<file path="config.mk">
export PLATFORM = ihp-sg13g2
export DESIGN_NAME = serial_word_packer
export DESIGN_NICKNAME = d
export VERILOG_FILES = /design/src/rtl/serial_word_packer_pkg.sv /design/src/rtl/inactivity_timer.sv /design/src/rtl/serial_word_packer.sv
export SDC_FILE = /design/constraint.sdc
export NUM_CORES = 1
export LEC_CHECK = 0
export BUFFER_PORTS_ARGS = -buffer_cell sg13g2_buf_2
export CAP_MARGIN = 20
export CORE_MARGIN = 20
export CORE_UTILIZATION = 50
export DETAILED_ROUTE_END_ITERATION = 7
export GPL_TIMING_DRIVEN = 0
export PLACE_DENSITY = 0.88
export SYNTH_ARGS = -nofsm -noshare
export SYNTH_HDL_FRONTEND = slang
export SYNTH_HIERARCHICAL = 1
export SYNTH_SLANG_ARGS = --single-unit
</file>
<file path="constraint.sdc">
create_clock -name clk -period 1.3 [get_ports clk]
set_input_delay 0.065 -clock clk [delete_from_list [all_inputs] [get_ports clk]]
set_output_delay 0.065 -clock clk [all_outputs]
set_load 0.02 [all_outputs]
</file>
<file path="src/rtl/serial_word_packer_pkg.sv">
// Shared types and sizing helpers for the serial byte-to-word packer.
package serial_word_packer_pkg;

  typedef enum logic {
    COLLECT = 1'b0,
    WRITE   = 1'b1
  } state_t;

  function automatic int word_width(input int bytes_per_word);
    return 8 * bytes_per_word;
  endfunction

  function automatic int idx_width(input int bytes_per_word);
    return (bytes_per_word <= 2) ? 1 : $clog2(bytes_per_word);
  endfunction

  // Byte lane that the idx-th received byte of a word lands in.
  function automatic int lane_of(input int idx, input int bytes_per_word, input bit lsb_first);
    return lsb_first ? idx : bytes_per_word - 1 - idx;
  endfunction

endpackage

</file>
<file path="src/rtl/inactivity_timer.sv">
// Counts idle cycles while a partial word is open; pulses expire on the
// TIMEOUT_CYC-th consecutive idle cycle. TIMEOUT_CYC=0 never expires.
module inactivity_timer #(
  parameter int TIMEOUT_CYC = 0
) (
  input  logic clk,
  input  logic reset,
  input  logic run,
  input  logic restart,
  output logic expire
);

  localparam int CW = (TIMEOUT_CYC < 2) ? 1 : $clog2(TIMEOUT_CYC + 1);
  localparam logic [CW-1:0] LAST = CW'(TIMEOUT_CYC - 1);

  logic [CW-1:0] count;

  // A restart in the would-be expiry cycle wins over the expiry.
  assign expire = (TIMEOUT_CYC > 0) && run && !restart && (count == LAST);

  // NOTE: state registers use non-blocking assignments so every flop samples
  // pre-edge values regardless of the order the simulator runs the blocks.
  always_ff @(posedge clk or negedge reset) begin
    if (!reset) begin
      count <= '0;
    end else if (restart || !run || expire) begin
      count <= '0;
    end else begin
      count <= count + CW'(1);
    end
  end

endmodule

</file>
<file path="src/rtl/serial_word_packer.sv">
// Packs received UART bytes into BYTES_PER_WORD-byte words and writes them to
// sequential frame RAM addresses with backpressure, wrap, timeout and restart.
module serial_word_packer
  import serial_word_packer_pkg::*;
#(
  parameter int BYTES_PER_WORD = 3,
  parameter int ADDR_W         = 10,
  parameter int DEPTH          = 1024,
  parameter bit LSB_FIRST      = 1'b1,
  parameter int TIMEOUT_CYC    = 0,
  localparam int WW            = word_width(BYTES_PER_WORD),
  localparam int IW            = idx_width(BYTES_PER_WORD)
) (
  input  logic              clk,
  input  logic              reset,
  input  logic              rx_valid,
  input  logic [7:0]        data_in,
  input  logic              clear,
  input  logic              wr_ready,
  output logic              wr_en,
  output logic [WW-1:0]     wr_data,
  output logic [ADDR_W-1:0] wr_addr,
  output logic              frame_done,
  output logic              overflow,
  output logic              timeout_err
);

  localparam logic [IW-1:0]     LAST_IDX  = IW'(BYTES_PER_WORD - 1);
  localparam logic [ADDR_W-1:0] LAST_ADDR = ADDR_W'(DEPTH - 1);

  state_t        state, state_next;
  logic [IW-1:0] idx;
  logic          accept, capture, last_byte, expire, timer_run, timer_restart;
  int            lane;

  // Decoded from the state flop, so an async reset drops wr_en at once.
  assign wr_en = (state == WRITE);

  // idx is held at 0 throughout WRITE, so a byte arriving with the accept
  // naturally lands as the first byte of the next word.
  // NOTE: every signal driven here gets a default first so no path through
  // the block can leave it unassigned and infer a latch.
  always_comb begin
    accept     = wr_en && wr_ready;
    capture    = rx_valid && ((state == COLLECT) || accept);
    last_byte  = (idx == LAST_IDX);
    lane       = lane_of(int'(idx), BYTES_PER_WORD, LSB_FIRST);
    state_next = state;
    case (state)
      COLLECT: if (capture && last_byte) state_next = WRITE;
      WRITE:   if (accept) state_next = (capture && last_byte) ? WRITE : COLLECT;
      default: state_next = COLLECT;
    endcase
    if (clear) state_next = COLLECT;
  end

  assign timer_run     = (state == COLLECT) && (idx != '0);
  assign timer_restart = rx_valid || clear;

  inactivity_timer #(
    .TIMEOUT_CYC(TIMEOUT_CYC)
  ) u_timer (
    .clk    (clk),
    .reset  (reset),
    .run    (timer_run),
    .restart(timer_restart),
    .expire (expire)
  );

  always_ff @(posedge clk or negedge reset) begin
    if (!reset) state <= COLLECT;
    else        state <= state_next;
  end

  // NOTE: the assembly register is reset like any other flop so wr_data is
  // defined from the first cycle; it is left alone by clear because unwritten
  // lanes only ever matter at accept time.
  always_ff @(posedge clk or negedge reset) begin
    if (!reset) begin
      idx         <= '0;
      wr_data     <= '0;
      wr_addr     <= '0;
      frame_done  <= 1'b0;
      overflow    <= 1'b0;
      timeout_err <= 1'b0;
    end else if (clear) begin
      idx         <= '0;
      wr_addr     <= '0;
      frame_done  <= 1'b0;
      overflow    <= 1'b0;
      timeout_err <= 1'b0;
    end else begin
      frame_done  <= accept && (wr_addr == LAST_ADDR);
      timeout_err <= expire;
      if (accept) wr_addr <= (wr_addr == LAST_ADDR) ? '0 : wr_addr + ADDR_W'(1);
      if (rx_valid && wr_en && !wr_ready) overflow <= 1'b1;
      if (capture) begin
        for (int i = 0; i < BYTES_PER_WORD; i++) begin
          if (i == lane) wr_data[8*i +: 8] <= data_in;
        end
        idx <= last_byte ? '0 : idx + IW'(1);
      end else if (expire) begin
        idx <= '0;
      end
    end
  end

endmodule

</file>
==> results of run 1 <==
[layout make-up]
type                            count  area share [%]
Sequential cell                    40            53.5
Multi-Input combinational cell     77            26.8
Timing Repair Buffer               57            13.7
Clock buffer                        9            3.57
Buffer                              5            1.29
Inverter                            5           0.892
Tie cell                            1           0.198
[critical path, delay by kind of cell, from the launching register on]
| family | cells | cell delay, ns |
|---|---|---|
| simple gates | 3 | 0.56 |
| mux | 1 | 0.26 |
| flops | 1 | 0.23 |
[through the flow]
step	worst slack, ns	utilization (%)	hold WS, ns
finish	0.119	66.0	0.0351
global route	0.0596	66.0	0.0209
detailed placement	0.127	63.6	0.260
floorplan	0.319	-	0.162
global placement	0.218	62.6	0.249
CTS	0.118	66.0	0.0288
[registers in the layout (all words and copies together), names as in the netlist]
register,flops
frame_done,1
idx,2
overflow,1
timeout_err,1
wr_addr,10
wr_data,24
wr_en,1
[report_power, final]
group | internal [W] | switching (W) | total [W]
logic | 0.000189 | 0.000215 | 0.000404
registers | 0.00188 | 0.0000599 | 0.00194
clock network | 0.000253 | 0.000253 | 0.000506
[final timing paths]
kind,to,from
max,wr_data[0]$_DFFE_PN0P_,wr_en$_DFF_PN0_
min,wr_addr[1]$_DFFE_PN0P_,clear
max reg2reg,wr_data[0]$_DFFE_PN0P_,wr_en$_DFF_PN0_
min reg2reg,overflow$_DFFE_PN0P_,overflow$_DFFE_PN0P_
max in group asynchronous,idx[1]$_DFFE_PN0P_,reset
min in group asynchronous,wr_data[7]$_DFFE_PN0P_,reset
[per-layer routing]
metal   vias to the layer above  part of all wire (%)  track usage [%]
Metal3                       24                    36             7.63
Metal2                      575                    62             18.8
Metal5                        -                     0                0
Metal4                        0                   1.9                0
Metal1                      604                     -                -
==> flow_metrics.env, run 1 <==
export IMPL_clkLatencyLatePin_ns=0.22
export IMPL_root_buffer="buf_4"
export IMPL_drtAntennaViolNets=0
export IMPL_status="complete, no violations"
export IMPL_vias_per_cell=6.20
export IMPL_die_w_um=118
export IMPL_wl_metal2_um=3750
export IMPL_drv_cap=0
export IMPL_ff_latch_area_um2=1960
export IMPL_fin_crit_ns=1.18
export IMPL_place_inst=185
export IMPL_portBuffers=49
export IMPL_clock_skew_ns=0.00591
export IMPL_cts_resized=0
export IMPL_max_freq_ghz=0.847
export IMPL_netlist_area_um2=3030
export IMPL_setup_viol=0
export IMPL_cts_max_level=3
export IMPL_slew_viol_final=0
export IMPL_rows=19
export IMPL_n_tap_cell=0
export IMPL_stdcell_count=194
export IMPL_layout_nets=209
export IMPL_cp_cell_sequence="nand2b_2, nand3_1, nor3_2, mux2_1"
export IMPL_pwr_density_cell_nw_per_um2=780
export IMPL_antenna_found_initial=0
export IMPL_design_area_um2=3660
export IMPL_start_kind="flop"
export IMPL_fillCellCount=260
export IMPL_vdd_drop_max_uv=5620
export IMPL_fin_crit_sh_pct=90.9
export IMPL_hold_path_cell_count=2
export IMPL_die_y_um=118
export IMPL_syn_num_nets=141
export IMPL_totalPowerFinal_w=0.00286
export IMPL_cts_sinks=40
export IMPL_grt_pass1_vias=1249
export IMPL_grt_total_usage_pct=6.23
export IMPL_vias=1203
export IMPL_grt_max_degree=9
export IMPL_crit_required_ns=1.40
export IMPL_critPathMaxStageDelay_ns=0.39
export IMPL_multi_input_area_um2=982
export IMPL_ioPinCount=51
export IMPL_final_common_cell="buf_2"
export IMPL_die_area_um2=13900
export IMPL_wl_um=6050
export IMPL_area_delta_synth_final_pct=20.9
export IMPL_slew_limit_headroom_pct=80.8
export IMPL_postCtsSetupBuffers=0
export IMPL_slowest_stage="nor3_2"
export IMPL_hpwl_um=4810
export IMPL_cts_clk_slew_worst_paths_ns=0.04
export IMPL_worstPathMaxFanout=8
export IMPL_drcViolationCount=0
export IMPL_antenna_cells=0
export IMPL_numCtsBuffers=9
export IMPL_grt_setup_unrepaired="no"
export IMPL_start_util_pct=54.6
export IMPL_worstMarginPinSlew_ns=0.480
export IMPL_drtIter0Drc=101
export IMPL_cp_end_kind="flop"
export IMPL_fp_coreArea_um2=5550
export IMPL_placed_cell_area_um2=3530
export IMPL_syn_inst=128
export IMPL_cts_hold_buf=0
export IMPL_hp_class="primary input to flop"
export IMPL_worst_setup_path_type="flop to flop"
export IMPL_r2r_slack_ns=0.12
export IMPL_gp_congestion=0.525
export IMPL_wl_metal3_um=2180
export IMPL_setup_tns_ns=0
export IMPL_drv_fanout=0
export IMPL_dr_pass1_iters=4
export IMPL_power_leakage_nw=141
export IMPL_final_cell_mix="51 x buf_2, 40 x dfrbpq_1, 24 x mux2_1, 15 x nor2_1"
export IMPL_dr_wl_metal4_um=113
export IMPL_layout_drive_gt1_share_pct=33.5
export IMPL_r2r_cells=4
export IMPL_grt_ovfl_total=0
export IMPL_crit_arrival_ns=1.28
export IMPL_grt_pass1_wl_um=9120
export IMPL_ys_warnings_count=4
export IMPL_avgSynthCellArea_um2=23.7
export IMPL_hold_viol=0
export IMPL_cts_buffer_depth=2
export IMPL_cts_tree="done"
export IMPL_detail_route_wl_per_cell_um=31.2
Power figures use the tool's default switching activity.
==> run 2, diff against run 1 <==
--- a/config.mk
+++ b/config.mk
@@ -5,7 +5,7 @@
 export SDC_FILE = /design/constraint.sdc
 export NUM_CORES = 1
 export LEC_CHECK = 0
-export BUFFER_PORTS_ARGS = -buffer_cell sg13g2_buf_2
+export BUFFER_PORTS_ARGS = -buffer_cell sg13g2_buf_4
 export CAP_MARGIN = 20
 export CORE_MARGIN = 20
 export CORE_UTILIZATION = 50
==> run 2 against run 1 <==
Effect of this change: register-to-register slack got worse by 0.04 ns; via count decreased by 2.2%; sequential share of layout area decreased by 3.6 points; global-route usage increased by 0.066 points; sequential cell count unchanged; clock power increased by 1%; clock skew decreased by 0.0016 ns; worst hold slack got worse by 0.0077 ns; total power increased by 3.1%; critical path type unchanged; highest routed layer unchanged.
==> flow_metrics.env, run 2 (synthesis gave the netlist of run 1 again) <==
export IMPL_crit_arrival_ns=1.32
export IMPL_cts_buffer_depth=2
export IMPL_fin_util_pct=70.8
export IMPL_cp_end_kind="flop"
export IMPL_r2r_slack_ns=0.08
export IMPL_antenna_cells=0
export IMPL_fp_coreArea_um2=5550
export IMPL_dr_wl_metal4_um=200
export IMPL_status="complete, no violations"
export IMPL_grt_total_usage_pct=6.30
export IMPL_hold_end="wr_addr[1]$_DFFE_PN0P_"
export IMPL_setup_viol=0
export IMPL_r2r_cells=4
export IMPL_fin_crit_ns=1.22
export IMPL_hold_path_cell_count=2
export IMPL_final_cell_mix="59 x buf_4, 40 x dfrbpq_1, 24 x mux2_1, 15 x nor2_1, 10 x buf_1"
export IMPL_vias_per_cell=6.06
export IMPL_design_area_um2=3930
export IMPL_worst_setup_path_type="flop to flop"
export IMPL_cts_resized=0
export IMPL_dr_pass1_iters=5
export IMPL_start_util_pct=54.6
export IMPL_drv_fanout=0
export IMPL_largest_reg_flops=24
export IMPL_postCtsSetupBuffers=0
export IMPL_numCtsBuffers=9
export IMPL_grt_pass1_vias=1241
export IMPL_vias=1176
export IMPL_slew_limit_headroom_pct=81.9
export IMPL_drtIter0Drc=100
export IMPL_wl_metal3_um=2200
export IMPL_drtAntennaViolNets=0
export IMPL_ff_latch_area_um2=1960
export IMPL_hold_viol=0
export IMPL_slew_viol_final=0
export IMPL_fin_crit_sh_pct=93.9
export IMPL_root_buffer="buf_4"
export IMPL_worstPathMaxFanout=8
export IMPL_multi_input_area_um2=982
export IMPL_hpwl_um=5010
export IMPL_gp_congestion=0.524
export IMPL_die_area_um2=13900
export IMPL_setup_ws_ns=0.0790
export IMPL_crit_required_ns=1.40
export IMPL_wl_metal2_um=3800
export IMPL_cts_max_level=3
export IMPL_min_delay_start="clear"
export IMPL_pwr_density_cell_nw_per_um2=749
export IMPL_placed_cell_area_um2=3800
export IMPL_final_common_cell="buf_4"
export IMPL_wl_um=6200
export IMPL_layout_drive_gt1_share_pct=33.5
export IMPL_cts_hold_buf=0
export IMPL_grt_max_degree=9
export IMPL_rr_startpoint="wr_en$_DFF_PN0_"
export IMPL_fillCellCount=246
export IMPL_area_delta_synth_final_pct=29.7
export IMPL_clkLatencyLatePin_ns=0.22
export IMPL_cts_clk_slew_worst_paths_ns=0.04
export IMPL_rr_endpoint="wr_data[5]$_DFFE_PN0P_"
export IMPL_grt_ovfl_total=0
export IMPL_die_w_um=118
export IMPL_n_tap_cell=0
export IMPL_antenna_found_initial=0
export IMPL_setup_tns_ns=0
export IMPL_hp_class="primary input to flop"
export IMPL_drcViolationCount=0
export IMPL_largestRegisters="wr_data x24, wr_addr x10, idx x2"
export IMPL_drv_cap=0
export IMPL_power_leakage_nw=131
export IMPL_vdd_drop_max_uv=4030
export IMPL_dpl_worst_slack_ns=0.107
export IMPL_ioPinCount=51
export IMPL_portBuffers=49
export IMPL_rows=19
export IMPL_cts_sinks=40
export IMPL_grt_pass1_wl_um=9120
export IMPL_layout_nets=209
export IMPL_cts_tree="done"
export IMPL_start_kind="flop"
export IMPL_worstMarginPinSlew_ns=0.454
export IMPL_max_freq_ghz=0.819
export IMPL_clock_skew_ns=0.00430
export IMPL_top_register="wr_data"
export IMPL_detail_route_wl_per_cell_um=31.9
export IMPL_grt_setup_unrepaired="no"
export IMPL_die_y_um=118
run 2: how the worst max path moves through the flow:
stage                     slack [ns]             from                endpoint
after detailed placement        0.11  wr_en$_DFF_PN0_  wr_data[5]$_DFFE_PN0P_
after global placement          0.21  wr_en$_DFF_PN0_  wr_data[4]$_DFFE_PN0P_
final                           0.08  wr_en$_DFF_PN0_  wr_data[5]$_DFFE_PN0P_
after floorplan                 0.32  wr_en$_DFF_PN0_  wr_data[0]$_DFFE_PN0P_
after CTS                       0.09  wr_en$_DFF_PN0_  wr_data[5]$_DFFE_PN0P_
after global routing            0.02  wr_en$_DFF_PN0_  wr_data[5]$_DFFE_PN0P_
run 2: layout make-up:
| class | count | share of cell area (%) |
|---|---|---|
| flip-flops and latches | 40 | 49.9 |
| repair buffers | 57 | 19.6 |
| multi-input cells | 77 | 25.0 |
| plain buffers | 5 | 1.20 |
| tie cells | 1 | 0.185 |
| clock buffers | 9 | 3.33 |
| inverters | 5 | 0.831 |
run 2: worst max-delay path: stages (launching register included):
cell	delay [ns]
dfrbpq_1	0.24
nand2b_2	0.08
nand3_1	0.13
nor3_2	0.39
mux2_1	0.26
run 2: through the flow:
stage                     hold slack (ns)  total power, W  cells
after floorplan                     0.162         0.00216    128
after global placement              0.254         0.00243    177
after detailed placement            0.257         0.00246    185
after CTS                          0.0208         0.00297    194
after global routing               0.0193         0.00303    194
final                              0.0274         0.00294    194
run 2: routing by layer:
metal / vias to the layer above / global-route usage (%) / share of wire (%)
Metal1: 607 / - / -
Metal3: 40 / 7.73 / 35
Metal2: 529 / 18.9 / 61
Metal4: 0 / 0 / 3.2
Metal5: - / 0 / 0
run 2: where the power goes:
part | switching, W | internal (W) | total [W]
clock network | 0.000258 | 0.000253 | 0.000511
registers | 0.0000678 | 0.00188 | 0.00195
logic | 0.000211 | 0.000267 | 0.000478
total | 0.000537 | 0.00241 | 0.00294
==> run 3, diff against run 2 <==
--- a/config.mk
+++ b/config.mk
@@ -11,7 +11,8 @@
 export CORE_UTILIZATION = 50
 export DETAILED_ROUTE_END_ITERATION = 7
 export GPL_TIMING_DRIVEN = 0
-export PLACE_DENSITY = 0.88
+export PLACE_DENSITY = 0.78
+export RECOVER_POWER = 100
 export SYNTH_ARGS = -nofsm -noshare
 export SYNTH_HDL_FRONTEND = slang
 export SYNTH_HIERARCHICAL = 1
==> run 3 against run 2 <==
Effect of this change: die area did not move; critical path depth did not move; via count fell by 3.8%; clock power rose by 0.8%; sequential power barely moved; worst setup slack improved by 0.087 ns; worst hold slack got worse by 0.0045 ns; largest cell class unchanged; highest routed layer unchanged.
==> flow_metrics.env, run 3 (synthesis gave the netlist of run 1 again) <==
export IMPL_drv_fanout=0
export IMPL_grt_ovfl_total=0
export IMPL_portBuffers=49
export IMPL_cts_buffer_depth=2
export IMPL_wl_metal2_um=3380
export IMPL_crit_arrival_ns=1.24
export IMPL_root_buffer="buf_4"
export IMPL_grt_pass1_wl_um=8930
export IMPL_area_delta_synth_final_pct=20.3
export IMPL_fillCellCount=279
export IMPL_cts_max_level=3
export IMPL_worstMarginPinSlew_ns=0.427
export IMPL_grt_max_degree=9
export IMPL_power_leakage_nw=138
export IMPL_die_w_um=118
export IMPL_ff_latch_area_um2=1960
export IMPL_cp_end_kind="flop"
export IMPL_rr_startpoint="wr_en$_DFF_PN0_"
export IMPL_cts_tree="done"
export IMPL_drtIter0Drc=45
export IMPL_hp_class="primary input to flop"
export IMPL_setup_viol=0
export IMPL_rows=19
export IMPL_die_y_um=118
export IMPL_die_area_um2=13900
export IMPL_fin_crit_ns=1.13
export IMPL_fp_coreArea_um2=5550
export IMPL_r2r_slack_ns=0.17
export IMPL_cp_depth=4
export IMPL_final_cell_mix="50 x buf_1, 40 x dfrbpq_1, 24 x mux2_1, 19 x buf_4, 15 x nor2_1"
export IMPL_path_buf_inv=0
export IMPL_largest_reg_flops=24
export IMPL_vdd_drop_max_uv=5710
export IMPL_hold_viol=0
export IMPL_rr_endpoint="wr_data[2]$_DFFE_PN0P_"
export IMPL_cts_clk_slew_worst_paths_ns=0.04
export IMPL_dr_wl_metal4_um=48
export IMPL_fin_util_pct=65.6
export IMPL_r2r_cells=4
export IMPL_grt_setup_unrepaired="no"
export IMPL_n_tap_cell=0
export IMPL_cts_sinks=40
export IMPL_hold_end="overflow$_DFFE_PN0P_"
export IMPL_multi_input_area_um2=982
export IMPL_clkLatencyLatePin_ns=0.22
export IMPL_start_util_pct=54.6
export IMPL_layout_nets=209
export IMPL_pwr_density_cell_nw_per_um2=776
export IMPL_slowest_stage="nor3_2"
export IMPL_worst_setup_path_type="flop to flop"
export IMPL_wl_metal3_um=2350
export IMPL_ioPinCount=51
export IMPL_slew_viol_final=0
export IMPL_vias_per_cell=5.83
export IMPL_numCtsBuffers=9
export IMPL_hpwl_um=4650
export IMPL_grt_total_usage_pct=6.07
export IMPL_setup_tns_ns=0
export IMPL_max_freq_ghz=0.882
export IMPL_drtAntennaViolNets=0
export IMPL_crit_required_ns=1.41
export IMPL_totalPowerFinal_w=0.00283
export IMPL_clock_skew_ns=0.00481
export IMPL_drv_cap=0
export IMPL_worstPathMaxFanout=8
export IMPL_detail_route_wl_per_cell_um=29.8
export IMPL_top_register="wr_data"
export IMPL_antenna_found_initial=0
export IMPL_cp_cell_sequence="nand2b_2, nand3_1, nor3_2, mux2_1"
export IMPL_postCtsSetupBuffers=0
export IMPL_slew_limit_headroom_pct=83.0
export IMPL_cts_resized=0
export IMPL_drcViolationCount=0
export IMPL_antenna_cells=0
export IMPL_wl_um=5780
export IMPL_status="complete, no violations"
export IMPL_largestRegisters="wr_data x24, wr_addr x10, idx x2"
export IMPL_hold_ws_ns=0.0229
export IMPL_min_delay_start="clear"
export IMPL_layout_drive_gt1_share_pct=12.4
export IMPL_gp_congestion=0.498
export IMPL_hold_path_cell_count=2
export IMPL_fin_crit_sh_pct=87.2
export IMPL_crit_family="simple AND/OR/NAND/NOR gates"
export IMPL_critPathMaxStageDelay_ns=0.36
export IMPL_cts_hold_buf=0
export IMPL_start_kind="flop"
export IMPL_dr_pass1_iters=4
export IMPL_vias=1131
export IMPL_final_common_cell="buf_1"
export IMPL_grt_pass1_vias=1227
[run 3: worst max path at each step]
| stage | end | from |
|---|---|---|
| 5_1_grt | wr_data[2]$_DFFE_PN0P_ | wr_en$_DFF_PN0_ |
| 6_report | wr_data[2]$_DFFE_PN0P_ | wr_en$_DFF_PN0_ |
| 4_1_cts | wr_data[2]$_DFFE_PN0P_ | wr_en$_DFF_PN0_ |
| 2_1_floorplan | wr_data[0]$_DFFE_PN0P_ | wr_en$_DFF_PN0_ |
| 3_3_place_gp | wr_data[7]$_DFFE_PN0P_ | wr_en$_DFF_PN0_ |
| 3_5_place_dp | wr_data[2]$_DFFE_PN0P_ | wr_en$_DFF_PN0_ |
[run 3: stage by stage]
| step | cell area [µm²] | setup slack, ns | cells |
|---|---|---|---|
| global route | 3640 | 0.0800 | 194 |
| global placement | 3740 | 0.205 | 177 |
| floorplan | 3030 | 0.319 | 128 |
| finish | 3640 | 0.166 | 194 |
| CTS | 3930 | 0.146 | 194 |
| detailed placement | 3800 | 0.158 | 185 |
[run 3: per-layer routing]
metal   vias up  GRT usage [%]  part of all wire (%)
Metal2      520           16.4                    58
Metal4        0              0                  0.83
Metal1      603              -                     -
Metal3        8           8.83                    41
Metal5        -              0                     0
[run 3: cell type report]
type,instances,area share [%]
Sequential cell,40,53.8
Multi-Input combinational cell,77,26.9
Timing Repair Buffer,57,13.5
Clock buffer,9,3.59
Buffer,5,1.05
Inverter,5,0.896
Tie cell,1,0.199
[run 3: power breakdown]
group	internal [W]	switching (W)	total, W
Clock	0.000253	0.000262	0.000515
Combinational	0.000161	0.000211	0.000372
Sequential	0.00188	0.0000554	0.00194
